**config.mk**
```make
export PLATFORM = asap7
export DESIGN_NAME = bcd_updown_counter_flat
export DESIGN_NICKNAME = d
export VERILOG_FILES = /design/src/rtl/bcd_updown_counter_if.sv /design/src/rtl/bcd_updown_counter.sv /design/src/flat_wrapper.sv
export SDC_FILE = /design/constraint.sdc
export NUM_CORES = 1
export LEC_CHECK = 0
export BUFFER_PORTS_ARGS = -buffer_cell BUFx4_ASAP7_75t_R
export CORE_MARGIN = 1
export CORE_UTILIZATION = 55
export CORNER = TC
export CTS_CLUSTER_DIAMETER = 30
export DETAILED_ROUTE_END_ITERATION = 8
export PLACE_DENSITY = 0.8
export SETUP_SLACK_MARGIN = 40.0
export SLEW_MARGIN = 30
export SYNTH_ARGS = -nofsm -noshare
export SYNTH_HDL_FRONTEND = slang
export SYNTH_SLANG_ARGS = --single-unit
export TNS_END_PERCENT = 1
```
**constraint.sdc**
```tcl
# times in ps, capacitances in fF
create_clock -name clk_10Hz -period 355 [get_ports clk_10Hz]
set_clock_uncertainty 20 [all_clocks]
set_input_delay 17.75 -clock clk_10Hz [delete_from_list [all_inputs] [get_ports clk_10Hz]]
set_output_delay 17.75 -clock clk_10Hz [all_outputs]
set_load 1 [all_outputs]
```
**src/rtl/bcd_updown_counter_if.sv**
```systemverilog
// Control and status bundle for the BCD up/down counter.
// The master side (tick source, stopwatch or timer front-end) drives the
// synchronous controls; the slave side (the counter) returns the registered
// count, the terminal-count pulse and the two combinational decodes.
// Control semantics: there is no valid/ready pair; every control input is
// sampled on each rising clock edge and acted on with priority
// clr > load > en, so a control is "accepted" on every edge it is high.
interface bcd_updown_counter_if #(
   parameter int DIGITS = 4
);
   logic                  clr;
   logic                  load;
   logic [4*DIGITS-1:0]   load_val;
   logic                  en;
   logic                  up;
   logic [4*DIGITS-1:0]   count;
   logic                  tc;
   logic                  at_limit;
   logic                  zero;

   modport master (
      output clr, load, load_val, en, up,
      input  count, tc, at_limit, zero
   );

   modport slave (
      input  clr, load, load_val, en, up,
      output count, tc, at_limit, zero
   );
endinterface

```
**src/rtl/bcd_updown_counter.sv**
```systemverilog
// Parametrised N-digit BCD up/down counter with enable, synchronous clear,
// clamped parallel load, wrap or saturate at the range limits and a
// registered terminal-count pulse for cascading.
module bcd_updown_counter #(
   parameter int DIGITS   = 4,
   parameter int SATURATE = 0
) (
   input  logic                  clk_10Hz,
   input  logic                  reset_n,
   bcd_updown_counter_if.slave   bus
);

   localparam int W = 4 * DIGITS;

   logic [W-1:0]      count_q;
   logic [W-1:0]      count_d;
   logic              tc_q;
   logic              tc_d;

   logic [DIGITS-1:0] dig_is9;
   logic [DIGITS-1:0] dig_is0;
   logic [DIGITS:0]   carry;
   logic [DIGITS:0]   borrow;
   logic [W-1:0]      step_val;
   logic [W-1:0]      load_clamped;
   logic              all9;
   logic              all0;
   logic              limit;

   // Per-digit compares, single-digit step and load clamp.
   for (genvar i = 0; i < DIGITS; i++) begin : g_digit
      logic [3:0] d;
      logic [3:0] d_inc;
      logic [3:0] d_dec;
      logic [3:0] lv;

      assign d          = count_q[4*i +: 4];
      assign lv         = bus.load_val[4*i +: 4];
      assign dig_is9[i] = (d == 4'd9);
      assign dig_is0[i] = (d == 4'd0);
      assign d_inc      = dig_is9[i] ? 4'd0 : d + 4'd1;
      assign d_dec      = dig_is0[i] ? 4'd9 : d - 4'd1;

      // A digit only moves when every lower digit sits at its roll-over value.
      assign step_val[4*i +: 4] = bus.up ? (carry[i]  ? d_inc : d)
                                         : (borrow[i] ? d_dec : d);

      // Non-BCD load nibbles are clamped so count can never hold one.
      assign load_clamped[4*i +: 4] = (lv > 4'd9) ? 4'd9 : lv;
   end

   // Carry/borrow chain: AND of the lower-digit compares, digit 0 always steps.
   always_comb begin
      carry[0]  = 1'b1;
      borrow[0] = 1'b1;
      for (int i = 0; i < DIGITS; i++) begin
         carry[i+1]  = carry[i]  & dig_is9[i];
         borrow[i+1] = borrow[i] & dig_is0[i];
      end
   end

   assign all9  = carry[DIGITS];
   assign all0  = borrow[DIGITS];
   assign limit = bus.up ? all9 : all0;

   // Next count and terminal-count pulse, priority clr > load > en > hold.
   always_comb begin
      count_d = count_q;
      tc_d    = 1'b0;
      if (bus.clr) begin
         count_d = '0;
      end else if (bus.load) begin
         count_d = load_clamped;
      end else if (bus.en) begin
         if (limit) begin
            tc_d = 1'b1;
            // Stepping from all 9s / all 0s already yields the wrapped value.
            count_d = (SATURATE != 0) ? count_q : step_val;
         end else begin
            count_d = step_val;
         end
      end
   end

   // State register with asynchronous active-low reset.
   always_ff @(posedge clk_10Hz or negedge reset_n) begin
      if (!reset_n) begin
         count_q <= '0;
         tc_q    <= 1'b0;
      end else begin
         count_q <= count_d;
         tc_q    <= tc_d;
      end
   end

   assign bus.count    = count_q;
   assign bus.tc       = tc_q;
   assign bus.at_limit = limit;
   assign bus.zero     = all0;

endmodule
```
**src/flat_wrapper.sv**
```systemverilog
// flat-port wrapper written by rule: the top's interface ports become plain ports
module bcd_updown_counter_flat 
#(
   parameter int DIGITS   = 4,
   parameter int SATURATE = 0
)
  (clk_10Hz, reset_n, bus_clr, bus_load, bus_load_val, bus_en, bus_up, bus_count, bus_tc, bus_at_limit, bus_zero);
  bcd_updown_counter_if #(.DIGITS(DIGITS)) bus_i ();
  input  logic clk_10Hz;
  input  logic reset_n;
  input wire logic [$bits(bus_i.clr)-1:0] bus_clr;
  input wire logic [$bits(bus_i.load)-1:0] bus_load;
  input wire logic [$bits(bus_i.load_val)-1:0] bus_load_val;
  input wire logic [$bits(bus_i.en)-1:0] bus_en;
  input wire logic [$bits(bus_i.up)-1:0] bus_up;
  output wire logic [$bits(bus_i.count)-1:0] bus_count;
  output wire logic [$bits(bus_i.tc)-1:0] bus_tc;
  output wire logic [$bits(bus_i.at_limit)-1:0] bus_at_limit;
  output wire logic [$bits(bus_i.zero)-1:0] bus_zero;
  assign bus_i.clr = bus_clr;
  assign bus_i.load = bus_load;
  assign bus_i.load_val = bus_load_val;
  assign bus_i.en = bus_en;
  assign bus_i.up = bus_up;
  assign bus_count = bus_i.count;
  assign bus_tc = bus_i.tc;
  assign bus_at_limit = bus_i.at_limit;
  assign bus_zero = bus_i.zero;
  bcd_updown_counter #(.DIGITS(DIGITS), .SATURATE(SATURATE)) u_core (.clk_10Hz(clk_10Hz), .reset_n(reset_n), .bus(bus_i));
endmodule
```
**asap7_excerpts/config.mk**
```make
# Some lines of asap7/config.mk
# The design's config.mk overrides what is set with ?=.
export DONT_USE_CELLS          = *x1p*_ASAP7* *xp*_ASAP7*
export DONT_USE_CELLS          += SDF* ICG*
export MIN_ROUTING_LAYER       ?= M2
export MIN_CLK_ROUTING_LAYER   ?= M4
export MAX_ROUTING_LAYER       ?= M7
```
**asap7_excerpts/tech.lef**
```lef
# Some lines of asap7/lef/asap7_tech_1x_201209.lef
LAYER M1
  TYPE ROUTING ;
  DIRECTION VERTICAL ;
  PITCH 0.036 ;
  WIDTH 0.018 ;
END M1
LAYER M2
  TYPE ROUTING ;
  DIRECTION HORIZONTAL ;
  WIDTH 0.018 ;
  PITCH 0.045 0.036 ;
END M2
LAYER M3
  TYPE ROUTING ;
  DIRECTION VERTICAL ;
  PITCH 0.036 ;
  WIDTH 0.018 ;
END M3
LAYER M4
  TYPE ROUTING ;
  DIRECTION HORIZONTAL ;
  PITCH 0.048 ;
  WIDTH 0.024 ;
END M4
LAYER M5
  TYPE ROUTING ;
  DIRECTION VERTICAL ;
  PITCH 0.048 ;
  WIDTH 0.024 ;
END M5
LAYER M6
  TYPE ROUTING ;
  DIRECTION HORIZONTAL ;
  PITCH 0.064 ;
  WIDTH 0.032 ;
END M6
LAYER M7
  TYPE ROUTING ;
  DIRECTION VERTICAL ;
  PITCH 0.064 ;
  WIDTH 0.032 ;
  TYPE ROUTING ;
  DIRECTION VERTICAL ;
END M7
# Some lines of asap7/lef/asap7sc7p5t_28_R_1x_220121a.lef
SITE asap7sc7p5t
  CLASS CORE ;
  SIZE 0.054 BY 0.270 ;
END asap7sc7p5t
```
**asap7_excerpts/setRC.tcl**
```tcl
# Some lines of asap7/setRC.tcl
# Resistance in kohm and capacitance in fF, per um of wire. Final timing uses extracted values instead.
set_layer_rc -layer M2 -resistance 4.62311E-02 -capacitance 1.84542E-01
set_layer_rc -layer M3 -resistance 3.63251E-02 -capacitance 1.53955E-01
set_layer_rc -layer M4 -resistance 2.03083E-02 -capacitance 1.89434E-01
set_layer_rc -layer M5 -resistance 1.93005E-02 -capacitance 1.71593E-01
set_layer_rc -layer M6 -resistance 1.18619E-02 -capacitance 1.76146E-01
set_layer_rc -layer M7 -resistance 1.25311E-02 -capacitance 1.47030E-01
set_wire_rc -signal -resistance 3.23151E-02 -capacitance 1.73323E-01
set_wire_rc -clock -resistance 5.13971E-02 -capacitance 1.44549E-01
```
**asap7_excerpts/cells.lib**
```liberty
/* Parts of the Liberty data used for synthesis and timing (excerpt, values as in the source). It
   holds, for a selection of cell families, the type with the most total area after synthesis of the
   first run. It also covers part of the worst setup path after layout of the first run. Some of
   that path's arcs have their delay table, in full. Of an arc's conditions, only those that set its
   delay on the path are kept. All files have the units and conditions of the first. Other cells,
   attributes and tables are omitted. */
/* asap7/lib/NLDM/asap7sc7p5t_AO_RVT_TT_nldm_211120.lib.gz */
library (asap7sc7p5t_AO_RVT_TT_nldm_211120) {
  delay_model : table_lookup;
  capacitive_load_unit (1,ff);
  leakage_power_unit : "1pW";
  time_unit : "1ps";
  voltage_unit : "1V";
  nom_temperature : 25;
  nom_voltage : 0.7;
  operating_conditions (PVT_0P7V_25C) {
    process : 1;
    temperature : 25;
    voltage : 0.7;
  }
  lu_table_template (delay_template_7x7_x1) {
    variable_1 : input_net_transition;
    variable_2 : total_output_net_capacitance;
  }
  cell (AO21x2_ASAP7_75t_R) {
    area : 0.10206;
    pin (Y) {
      direction : output;
      function : "(A1 * A2) + (B)";
      timing () {
        related_pin : "B";
        timing_sense : positive_unate;
        timing_type : combinational;
        when : "(!A1 * A2)";
        cell_rise (delay_template_7x7_x1) {
          index_1 ("5, 10, 20, 40, 80, 160, 320");
          index_2 ("1.44, 2.88, 5.76, 11.52, 23.04, 46.08, 92.16");
          values ( \
            "15.6328, 18.9114, 24.8906, 36.4369, 59.3044, 104.916, 196.065", \
            "17.4474, 20.7418, 26.7015, 38.2107, 61.1493, 106.752, 197.889", \
            "20.6927, 23.9607, 29.9539, 41.5236, 64.4069, 110.035, 201.192", \
            "25.7721, 29.0122, 35.1681, 46.7278, 69.6303, 115.288, 206.426", \
            "32.6044, 36.0854, 42.1554, 53.7693, 76.815, 122.396, 213.526", \
            "41.605, 45.3627, 51.5856, 63.1861, 86.0922, 131.777, 223.035", \
            "52.6921, 56.9721, 63.6187, 75.3216, 98.082, 143.785, 235.046" \
          );
        }
      }
    }
    pin (A1) {
      direction : input;
      capacitance : 0.556339;
      rise_capacitance : 0.556339;
      fall_capacitance : 0.548766;
    }
    pin (A2) {
      direction : input;
      capacitance : 0.5718;
      rise_capacitance : 0.5718;
      fall_capacitance : 0.571398;
    }
    pin (B) {
      direction : input;
      capacitance : 0.572446;
      rise_capacitance : 0.565206;
      fall_capacitance : 0.572446;
    }
  }
}
/* asap7/lib/NLDM/asap7sc7p5t_OA_RVT_TT_nldm_211120.lib.gz */
library (asap7sc7p5t_OA_RVT_TT_nldm_211120) {
  cell (OA21x2_ASAP7_75t_R) {
    area : 0.10206;
    leakage_power () {
      value : 177.822;
    }
    pin (Y) {
      direction : output;
      function : "(A1 * B) + (A2 * B)";
    }
    pin (A1) {
      direction : input;
      capacitance : 0.554684;
      rise_capacitance : 0.547145;
      fall_capacitance : 0.554684;
    }
    pin (A2) {
      direction : input;
      capacitance : 0.584891;
      rise_capacitance : 0.583924;
      fall_capacitance : 0.584891;
    }
    pin (B) {
      direction : input;
      capacitance : 0.572654;
      rise_capacitance : 0.572654;
      fall_capacitance : 0.565111;
    }
  }
}
/* asap7/lib/NLDM/asap7sc7p5t_SEQ_RVT_TT_nldm_220123.lib */
library (asap7sc7p5t_SEQ_RVT_TT_nldm_220123) {
  cell (DFFASRHQNx1_ASAP7_75t_R) {
    area : 0.37908;
    leakage_power () {
      value : 288.555;
    }
    pin (QN) {
      direction : output;
      function : "IQN";
    }
    pin (CLK) {
      direction : input;
      capacitance : 0.462899;
      rise_capacitance : 0.462899;
      fall_capacitance : 0.461096;
    }
    pin (D) {
      direction : input;
      capacitance : 0.561679;
      rise_capacitance : 0.561679;
      fall_capacitance : 0.558755;
    }
    pin (RESETN) {
      direction : input;
      capacitance : 0.73979;
      rise_capacitance : 0.73979;
      fall_capacitance : 0.737324;
    }
    pin (SETN) {
      direction : input;
      capacitance : 1.07945;
      rise_capacitance : 1.07724;
      fall_capacitance : 1.07945;
    }
    ff (IQN,IQNN) {
      clear : "!SETN";
      clocked_on : "CLK";
      next_state : "!D";
      preset : "!RESETN";
    }
  }
}
/* asap7/lib/NLDM/asap7sc7p5t_SIMPLE_RVT_TT_nldm_211120.lib.gz */
library (asap7sc7p5t_SIMPLE_RVT_TT_nldm_211120) {
  lu_table_template (delay_template_7x7_x1) {
    variable_1 : input_net_transition;
    variable_2 : total_output_net_capacitance;
  }
  cell (AND5x1_ASAP7_75t_R) {
    area : 0.11664;
    pin (Y) {
      direction : output;
      function : "(A * B * C * D * E)";
      timing () {
        related_pin : "C";
        timing_sense : positive_unate;
        timing_type : combinational;
        cell_rise (delay_template_7x7_x1) {
          index_1 ("5, 10, 20, 40, 80, 160, 320");
          index_2 ("5.76, 11.52, 23.04, 46.08, 92.16, 184.32, 368.64");
          values ( \
            "59.0264, 82.5559, 128.22, 219.086, 400.656, 763.605, 1489.53", \
            "60.15, 83.6899, 129.354, 220.21, 401.786, 764.723, 1490.66", \
            "62.0912, 85.6268, 131.294, 222.153, 403.737, 766.812, 1492.61", \
            "65.6967, 89.2544, 134.928, 225.783, 407.372, 770.448, 1496.25", \
            "71.9429, 95.6734, 141.4, 232.275, 413.845, 776.784, 1502.72", \
            "81.0108, 104.961, 150.997, 241.989, 423.517, 786.554, 1512.4", \
            "93.1115, 117.179, 163.246, 254.688, 436.609, 799.393, 1525.24" \
          );
        }
      }
    }
    pin (A) {
      direction : input;
      capacitance : 0.515454;
      rise_capacitance : 0.513543;
      fall_capacitance : 0.515454;
    }
    pin (B) {
      direction : input;
      capacitance : 0.467662;
      rise_capacitance : 0.467662;
      fall_capacitance : 0.45698;
    }
    pin (C) {
      direction : input;
      capacitance : 0.466734;
      rise_capacitance : 0.466734;
      fall_capacitance : 0.454886;
    }
    pin (D) {
      direction : input;
      capacitance : 0.468173;
      rise_capacitance : 0.468173;
      fall_capacitance : 0.455267;
    }
    pin (E) {
      direction : input;
      capacitance : 0.505024;
      rise_capacitance : 0.505024;
      fall_capacitance : 0.491115;
    }
  }
  cell (NOR2x1_ASAP7_75t_R) {
    area : 0.08748;
    leakage_power () {
      value : 82.0628;
    }
    pin (Y) {
      direction : output;
      function : "(!A * !B)";
    }
    pin (A) {
      direction : input;
      capacitance : 1.00136;
      rise_capacitance : 0.963743;
      fall_capacitance : 1.00136;
    }
    pin (B) {
      direction : input;
      capacitance : 1.01718;
      rise_capacitance : 1.01718;
      fall_capacitance : 1.01471;
    }
  }
}
```
==> The excerpt's cells in the synthesized netlist of the first run <==
{ "synth_cells_by_type": {"columns": ["cell_type", "count", "total_area_um2"], "rows": [
  ["DFFASRHQNx1", 17, 6.444],
  ["OA21x2", 17, 1.735],
  ["NOR2x1", 14, 1.225],
  ["AND5x1", 5, 0.583],
  ["AO21x2", 1, 0.102],
  ["other types (31)", 176, 17.161],
  ["total", 230, 27.250]
]} }

==> Cell delays on the worst setup path of the routed design of the first run <==
With extracted wires. A load is pins plus wire; the timer also models wire resistance, so a delay can differ from the table's value at that load.
{ "layout_launch": {"kind": "reg2out", "launch_clock_arrival_ps": 44.8} }
{ "layout_arcs": {"columns": ["cell_type", "pins", "edge_in_out", "input_wire_delay_ps", "input_transition_ps", "fanout", "output_load_fF", "cell_delay_ps"], "rows": [
  ["DFFASRHQNx1", "CLK to QN", "rise to fall", 0.0, 31.6, 3, 2.66, 74.0],
  ["INVx1", "A to Y", "fall to rise", 0.3, 37.2, 6, 4.37, 33.1],
  ["AND4x1", "A to Y", "rise to rise", 0.7, 46.2, 1, 0.66, 36.1],
  ["AND5x1", "C to Y", "rise to rise", 0.1, 14.5, 1, 1.00, 41.5],
  ["AO21x2", "B to Y", "rise to rise", 0.1, 19.1, 2, 1.21, 19.9],
  ["BUFx4", "A to Y", "rise to rise", 0.1, 11.1, 1, 1.31, 23.6]
]} }
{ "layout_capture": {"arrival_ps": 274.3, "required_ps": 317.2, "slack_ps": 42.9} }

==> results of run 1 <==
==> layout by cell type (no fill, tap or decap), types with 10 or more instances in the layout <==
cell type    count
BUFx3           26
BUFx4           40
OA21x2          17
AO32x1          10
INVx1           14
TIEHIx1         17
AO21x1          10
AND4x1          11
BUFx2           20
NAND2x1         10
DFFASRHQNx1     17
OA211x2         13
OR3x1           14
NOR2x1          14
==> flip-flops by register name, indices dropped and copies added, names as in the netlist <==
signal,flops
u_core.bus.count,16
u_core.bus.tc,1
==> cell families after synthesis <==
family	share of synthesized area, %
AO/OA/AOI/OAI	31.1
other	0.161
XOR/XNOR	2.35
flip-flops	23.6
buffers and inverters	11.5
AND/OR/NAND/NOR	31.2
==> worst reg2reg max path, stage delays in order (launching register included) <==
cell	delay, ps
DFFASRHQNx1	72
BUFx6f	26
BUFx3	26
OR3x1	34
OA31x2	33
AOI211x1	37
AO32x1	37
==> metal layers <==
layer	GRT usage, %	up-vias	part of all wire [%]
M5	3.65	0	4.8
M1	-	1002	-
M2	25.2	1400	33
M3	21.6	263	48
M4	2.03	38	13
M7	0	-	0
M6	0	0	0
==> layout make-up <==
cell class,count,share of cell area (%)
inverters,23,3.20
multi-input cells,167,49.5
repair buffers,86,22.5
flip-flops and latches,17,17.9
well taps,50,4.05
clock buffers,4,0.810
tie cells,17,2.07
==> worst min path at each step <==
stage / from / endpoint / depth (start not counted)
global route: bus_load_val[11] / u_core.bus.count[11] / 4
finish: bus_load_val[11] / u_core.bus.count[11] / 4
CTS: bus_load_val[11] / u_core.bus.count[11] / 4
floorplan: reset_n / u_core.bus.count[0] / 0
global placement: reset_n / u_core.bus.count[4] / 1
detailed placement: reset_n / u_core.bus.count[3] / 1
==> repair_timing <==
| action | 4_1_cts | 5_1_grt |
|---|---|---|
| setup endpoints to repair | 1 | 1 |
| pin swaps | 0 | 2 |
| gates resized for setup | 2 | 3 |
| endpoints found under the hold margin | 26 | 0 |
| hold buffers | 16 | 0 |
| setup buffers | 14 | 9 |
==> where the power goes <==
group	internal [uW]	leakage, uW	switching, uW
combinational	59.8	0.0276	52.5
sequential	43.8	0.00263	5.10
clock	11.5	0.000273	19.3
==> metrics by stage <==
| step | hold slack (ps) | power (uW) |
|---|---|---|
| final | -0.134 | 192 |
| after global routing | 1.05 | 197 |
| after CTS | 1.08 | 184 |
| after detailed placement | 6.83 | 145 |
| after global placement | 6.62 | 144 |
| after floorplan | -23.4 | 125 |
==> out/metrics.cfg, run 1 <==
[outcome]
status = finished, violations left
violations = negative hold slack

[placement]
dp.cells = 321
dpl_worst_slack_ps = 54.4
port_buffers = 40
placed_area_um2 = 32.1
gp_congestion = 0.533
hpwlAfterDp_um = 479

[global_routing]
overflow = 0
grt_util_all_layers_pct = 10.8
grt_max_degree = 22
grt_pass1_vias = 2360
grt_first_pass_wirelength_mm = 1.11

[layout]
final_cells = 364
synthToLayoutAreaGrowth_pct = 32.1
multi_input_area_um2 = 17.8
drive_gt1_share_pct = 49.4
final_util_pct = 76.6
fin_area_um2 = 36.0
layout.area.seq_um2 = 6.44
antenna_cells = 0
final.fill_count = 259
nets = 337

[floorplanning]
die_w_um = 9.04
std_cell_rows = 25
core_um2 = 47.0
start_util_pct = 58.0
fp.dieH_um = 9.04
dieArea_um2 = 81.7
io_pins = 41

[yosys]
yosys_most_used_dff = DFFASRHQNx1
synth_warnings = 1
synth.top_cell.area_share_pct = 23.6
synthArstFlopShare_pct = 100
yosysSeqAreaShare_pct = 23.6
netlist_area_um2 = 27.3
synth_top_area_cell = DFFASRHQNx1
ys_types = 36
ys_ff_latch = 17
synth_area_leaders = DFFASRHQNx1, OA21x2, OA211x2
synth_commonest_cells = DFFASRHQNx1, OA21x2, INVx1
avgSynthCellArea_um2 = 0.118
synthCells = 230

[setup_path]
crit_type = reg -> out
path_max_fanout = 6
required_ps = 317
start_kind = register
path_cells = INVx1, AND4x1, AND5x1, AO21x2, BUFx4
critPathSlowestCell = DFFASRHQNx1
r2r_end = u_core.bus.count[11]
critPathCapture = bus_at_limit
crit_arrival_ps = 274
r2r_start = u_core.bus.count[0]
crit_path_end_kind = primary output
ff2ff_path_depth = 6
cp-startpoint = u_core.bus.count[3]
ff2ff_setup_slack_ps = 54
cp_top_family = simple AND/OR/NAND/NOR gates
worst_path_largest_cell_delay_ps = 74
cp.depth = 5
cp_num_buf_inv = 2

[sta]
setup_tns_ps = 0
slew_violations = 0
clock.fmax_mhz = 3200
finalCritPeriodShare_pct = 87.9
worstMarginPinSlew_ps = 117
whs_ps = -0.134
setup_viol_count_final = 0
grt_setup_unrepaired = no
max-slew-margin-rel_pct = 63.5
finalHoldViolCount = 1
setup_ws_ps = 42.9
period_needed_ps = 312

[detailed_routing]
vias_per_cell = 7.43
vias = 2703
drtPass1Iterations = 3
drt-m2-wl_um = 236
drt_iter0_markers = 60
wirelength_um = 707
wl_m4_um = 94
ant_nets = 0
wire_per_inst_um = 1.94
wl_m3_um = 341
drcViolationCount = 0

[cts]
clockRootBuffer = BUFx2
insertion_delay_ps = 46
htree_levels = 1
clk_pin_slew_worst_paths_ps = 33
cts_buffers = 3
cts_tree = built
clockBufferDepth = 2
numClockSinks = 17

[power]
power_density_mw_per_mm2 = 5340
p_leak_uw = 0.0305
peakVddDrop_v = 0.00175

[worst_hold_path]
min_path_type = in -> reg

[flow_run]
max-cap-violations = 0

Power figures use the tool's default switching activity.
==> inputs of run 2 (changes only) <==
--- a/config.mk
+++ b/config.mk
@@ -6,12 +6,13 @@
 export NUM_CORES = 1
 export LEC_CHECK = 0
 export BUFFER_PORTS_ARGS = -buffer_cell BUFx4_ASAP7_75t_R
+export CAP_MARGIN = 5
 export CORE_MARGIN = 1
 export CORE_UTILIZATION = 55
 export CORNER = TC
 export CTS_CLUSTER_DIAMETER = 30
 export DETAILED_ROUTE_END_ITERATION = 8
-export PLACE_DENSITY = 0.8
+export PLACE_DENSITY_LB_ADDON = 0.12
 export SETUP_SLACK_MARGIN = 40.0
 export SLEW_MARGIN = 30
 export SYNTH_ARGS = -nofsm -noshare
==> out/metrics.cfg, run 2 (synthesis gave the netlist of run 1 again) <==
[sta]
finalHoldViolCount = 0
setup_viol_count_final = 0
max-slew-margin-rel_pct = 63.7
clock.fmax_mhz = 3230
setup_tns_ps = 0
setup_ws_ps = 45.4
slew_violations = 0
grt_setup_unrepaired = no
period_needed_ps = 310
worstMarginPinSlew_ps = 116
finalCritPeriodShare_pct = 87.2

[power]
comb_power_share_pct = 55.6
power_switching_uw = 78.1
switching_share_pct = 38.7
p_int_uw = 124
power_density_mw_per_mm2 = 5580
p_leak_uw = 0.0307
peakVddDrop_v = 0.00162
p_seq_share_pct = 24.1
pwr-share-clk_pct = 20.3

[detailed_routing]
vias = 2695
ant_nets = 0
vias_per_cell = 7.38
drcViolationCount = 0
drt_iter0_markers = 56
wire_per_inst_um = 1.92
drtPass1Iterations = 4
wirelength_um = 700

[placement]
gp_congestion = 0.543
dp.cells = 321
hpwlAfterDp_um = 470
dpl_worst_slack_ps = 55.1
port_buffers = 40

[setup_path]
ff2ff_path_depth = 6
path_max_fanout = 3
crit_path_end_kind = primary output
cp_num_buf_inv = 2
required_ps = 317
crit_arrival_ps = 272
cp_top_family = simple AND/OR/NAND/NOR gates
crit_type = reg -> out
cp.depth = 5
start_kind = register
critPathSlowestCell = DFFASRHQNx1
worst_path_largest_cell_delay_ps = 72
path_cells = BUFx3, AND4x2, AND5x2, AO21x2, BUFx4

[cts]
clk_pin_slew_worst_paths_ps = 35
insertion_delay_ps = 47
numClockSinks = 17
clockRootBuffer = BUFx2
cts_buffers = 3
cts_tree = built
clockBufferDepth = 2
htree_levels = 1

[floorplanning]
core_um2 = 47.0
dieArea_um2 = 81.7
io_pins = 41
start_util_pct = 58.0
die_w_um = 9.04
std_cell_rows = 25
fp.dieH_um = 9.04

[layout]
mostFrequentLayoutCell = BUFx4
layout_common_cells = BUFx4, BUFx3, BUFx2
final.fill_count = 242
final_cells = 365
largest_reg_flops = 16
antenna_cells = 0
layout.area.seq_um2 = 6.44
drive_gt1_share_pct = 49.8
synthToLayoutAreaGrowth_pct = 32.7
multi_input_area_um2 = 17.8
nets = 338
final_util_pct = 76.9

[global_routing]
grt_first_pass_wirelength_mm = 1.10
grt_max_degree = 22
overflow = 0
grt_pass1_vias = 2386
grt_util_all_layers_pct = 10.7

[worst_hold_path]
min_path_type = in -> reg
hold_path_depth = 3

[outcome]
status = finished clean

[flow_run]
max-cap-violations = 0

run 2: cell types whose count changed in the layout (fill, tap and decap cells not counted):
cell	delta
INVx4	+1
INVx2	+1
BUFx3	+1
BUFx6f	-1
INVx1	-1
INVx3	-1
BUFx10	+1
run 2: metrics by stage:
stage | hold WS (ps) | cell area, um2 | power, uW
6_report | 2.12 | 36.2 | 202
5_1_grt | 1.44 | 36.2 | 207
4_1_cts | 0.0546 | 35.3 | 195
3_5_place_dp | 6.62 | 32.1 | 144
3_3_place_gp | 6.64 | 32.1 | 144
2_1_floorplan | -23.4 | 27.9 | 125
run 2: final timing paths:
kind | start | slack [ps] | to
max | u_core.bus.count[0] | 45 | bus_at_limit
min in group asynchronous | reset_n | 7 | u_core.bus.count[7]
min reg2reg | u_core.bus.count[12] | 60 | u_core.bus.count[12]
max reg2reg | u_core.bus.count[0] | 52 | u_core.bus.count[8]
min | bus_load_val[14] | 2 | u_core.bus.count[14]
max in group asynchronous | reset_n | 285 | u_core.bus.count[2]
run 2: layer usage:
metal	share of wire (%)	routed length, um	global-route usage, %
M2	33	232	25.3
M3	48	339	20.7
M4	14	97	2.29
M5	4.4	31	4.03
M6	0	0	0
M7	0	0	0
run 2: cell type report:
cell class | instances | area share [%]
multi-input combinational | 167 | 49.2
sequential | 17 | 17.8
tie | 17 | 2.06
inverter | 23 | 3.26
timing repair buffer | 87 | 22.5
tap | 50 | 4.03
clock buffer | 4 | 1.17
run 2: tightest hold or removal path: stages:
cell,delay [ps]
BUFx4,22
AO32x1,24
AO32x1,25
run 2: power by group through the flow:
stage / Clock [uW] / Combinational (uW) / Sequential (uW)
after global routing: 41.6 / 117 / 49.0
after CTS: 39.9 / 106 / 48.6
after global placement: 0 / 89.3 / 55.2
after detailed placement: 0 / 89.3 / 55.2
after floorplan: 0 / 77.7 / 47.5
final: 40.9 / 112 / 48.7
run 2: timing repair:
item,4_1_cts,5_1_grt
hold buffers,16,1
pin swaps,0,2
setup endpoints to repair,1,1
endpoints found under the hold margin,26,1
cloned,0,0
setup buffers,16,7
gates resized for setup,1,5
==> inputs of run 3 (changes only) <==
--- a/config.mk
+++ b/config.mk
@@ -7,6 +7,7 @@
 export LEC_CHECK = 0
 export BUFFER_PORTS_ARGS = -buffer_cell BUFx4_ASAP7_75t_R
 export CAP_MARGIN = 5
+export CORE_ASPECT_RATIO = 0.8
 export CORE_MARGIN = 1
 export CORE_UTILIZATION = 55
 export CORNER = TC
==> out/metrics.cfg, run 3 (synthesis gave the netlist of run 1 again) <==
[detailed_routing]
vias = 2634
wirelength_um = 681
wire_per_inst_um = 1.89
drtPass1Iterations = 4
ant_nets = 0
drt_iter0_markers = 87
vias_per_cell = 7.32
drcViolationCount = 0

[global_routing]
overflow = 0
grt_max_degree = 22
grt_first_pass_wirelength_mm = 1.10
grt_util_all_layers_pct = 10.3
grt_pass1_vias = 2399

[setup_path]
path_max_fanout = 7
crit_arrival_ps = 315
r2r_start = u_core.bus.count[5]
crit_path_end_kind = register
crit_type = reg -> reg
start_kind = register
ff2ff_path_depth = 5
required_ps = 364
r2r_end = u_core.bus.count[11]
ff2ff_setup_slack_ps = 49

[sta]
grt_setup_unrepaired = no
clock.fmax_mhz = 3270
period_needed_ps = 306
max-slew-margin-rel_pct = 63.4
finalHoldViolCount = 0
finalCritPeriodShare_pct = 86.2
slew_violations = 0
setup_tns_ps = 0
setup_viol_count_final = 0
worstMarginPinSlew_ps = 117

[flow_run]
max-cap-violations = 0

[cts]
cts_buffers = 3
insertion_delay_ps = 45
clockRootBuffer = BUFx2
cts_tree = built
clk_pin_slew_worst_paths_ps = 31
numClockSinks = 17
clockBufferDepth = 2
htree_levels = 1

[power]
comb_power_share_pct = 58.4
switching_share_pct = 39.3
p_leak_uw = 0.0300
pwr-share-clk_pct = 15.6
peakVddDrop_v = 0.00256
power_switching_uw = 74.2
p_int_uw = 114
power_density_mw_per_mm2 = 5300
p_seq_share_pct = 26.0

[placement]
dp.cells = 322
gp_congestion = 0.579
port_buffers = 40
hpwlAfterDp_um = 498

[floorplanning]
core_um2 = 48.6
start_util_pct = 56.0
die_w_um = 9.87
io_pins = 41
std_cell_rows = 23
fp.dieH_um = 8.30
dieArea_um2 = 81.9

[layout]
synthToLayoutAreaGrowth_pct = 30.7
mostFrequentLayoutCell = BUFx4
largest_reg_flops = 16
drive_gt1_share_pct = 49.4
antenna_cells = 0
nets = 337
final_cells = 360
layout_common_cells = BUFx4, BUFx3, BUFx2

[worst_hold_path]
min_path_type = in -> reg
hold_path_depth = 4
holdCritStartpoint = bus_load_val[11]
holdPathEnd = u_core.bus.count[11]

[outcome]
status = finished clean

run 3: power by group through the flow:
stage / Clock (uW) / Combinational [uW] / Sequential, uW
finish: 29.4 / 110 / 49.0
global route: 30.9 / 115 / 49.3
CTS: 29.5 / 103 / 50.0
detailed placement: 0 / 93.4 / 53.2
global placement: 0 / 93.2 / 53.1
floorplan: 0 / 77.7 / 47.5
run 3: worst max path at each step:
stage / start / endpoint / slack, ps / cells past startpoint
after floorplan: u_core.bus.count[5] / u_core.bus.count[10] / 79 / 5
after global placement: u_core.bus.count[6] / u_core.bus.count[8] / 63 / 5
after detailed placement: u_core.bus.count[6] / u_core.bus.count[11] / 55 / 5
after CTS: u_core.bus.count[6] / bus_at_limit / 41 / 4
after global routing: u_core.bus.count[5] / u_core.bus.count[10] / 43 / 5
final: u_core.bus.count[5] / u_core.bus.count[11] / 49 / 5
run 3: worst max-delay path, cell delays in order (launching register included):
cell and delay [ps]:
DFFASRHQNx1 85, INVx2 28, OR4x1 44, OA31x2 35
AOI211x1 39, AO32x1 38
run 3: area by class of cell:
| cell class | instances | area [um2] |
|---|---|---|
| Clock buffer | 4 | 0.292 |
| Fill cell | 269 | 13.0 |
| Inverter | 23 | 1.15 |
| Multi-Input combinational cell | 167 | 17.6 |
| Sequential cell | 17 | 6.44 |
| Tap cell | 46 | 1.34 |
| Tie cell | 17 | 0.744 |
| Timing Repair Buffer | 86 | 8.00 |
run 3: metal layers:
| layer | vias to the layer above | global-route usage, % | wire (um) |
|---|---|---|---|
| M7 | - | 0 | 0 |
| M6 | 0 | 0 | 0 |
| M5 | 0 | 2.12 | 18 |
| M4 | 31 | 2.57 | 82 |
| M3 | 236 | 20.4 | 335 |
| M2 | 1365 | 24.6 | 246 |
| M1 | 1002 | - | - |
run 3: what timing repair did:
item	CTS	global route
setup endpoints to repair	1	1
hold endpoints to repair	26	1
pin swaps	0	2
setup buffers	8	11
hold buffers	14	1
resized for setup	4	2
run 3: per-stage QoR:
step	hold slack (ps)	util, %	cell area, um2	setup WS, ps	power (uW)
6_report	1.18	73.2	35.6	49.0	189
5_1_grt	0.828	73.2	35.6	42.6	195
4_1_cts	0.855	71.0	34.5	41.5	182
3_5_place_dp	6.45	66.7	32.4	54.9	147
3_3_place_gp	6.51	66.7	32.4	63.0	146
2_1_floorplan	-23.4	-	27.9	79.2	125
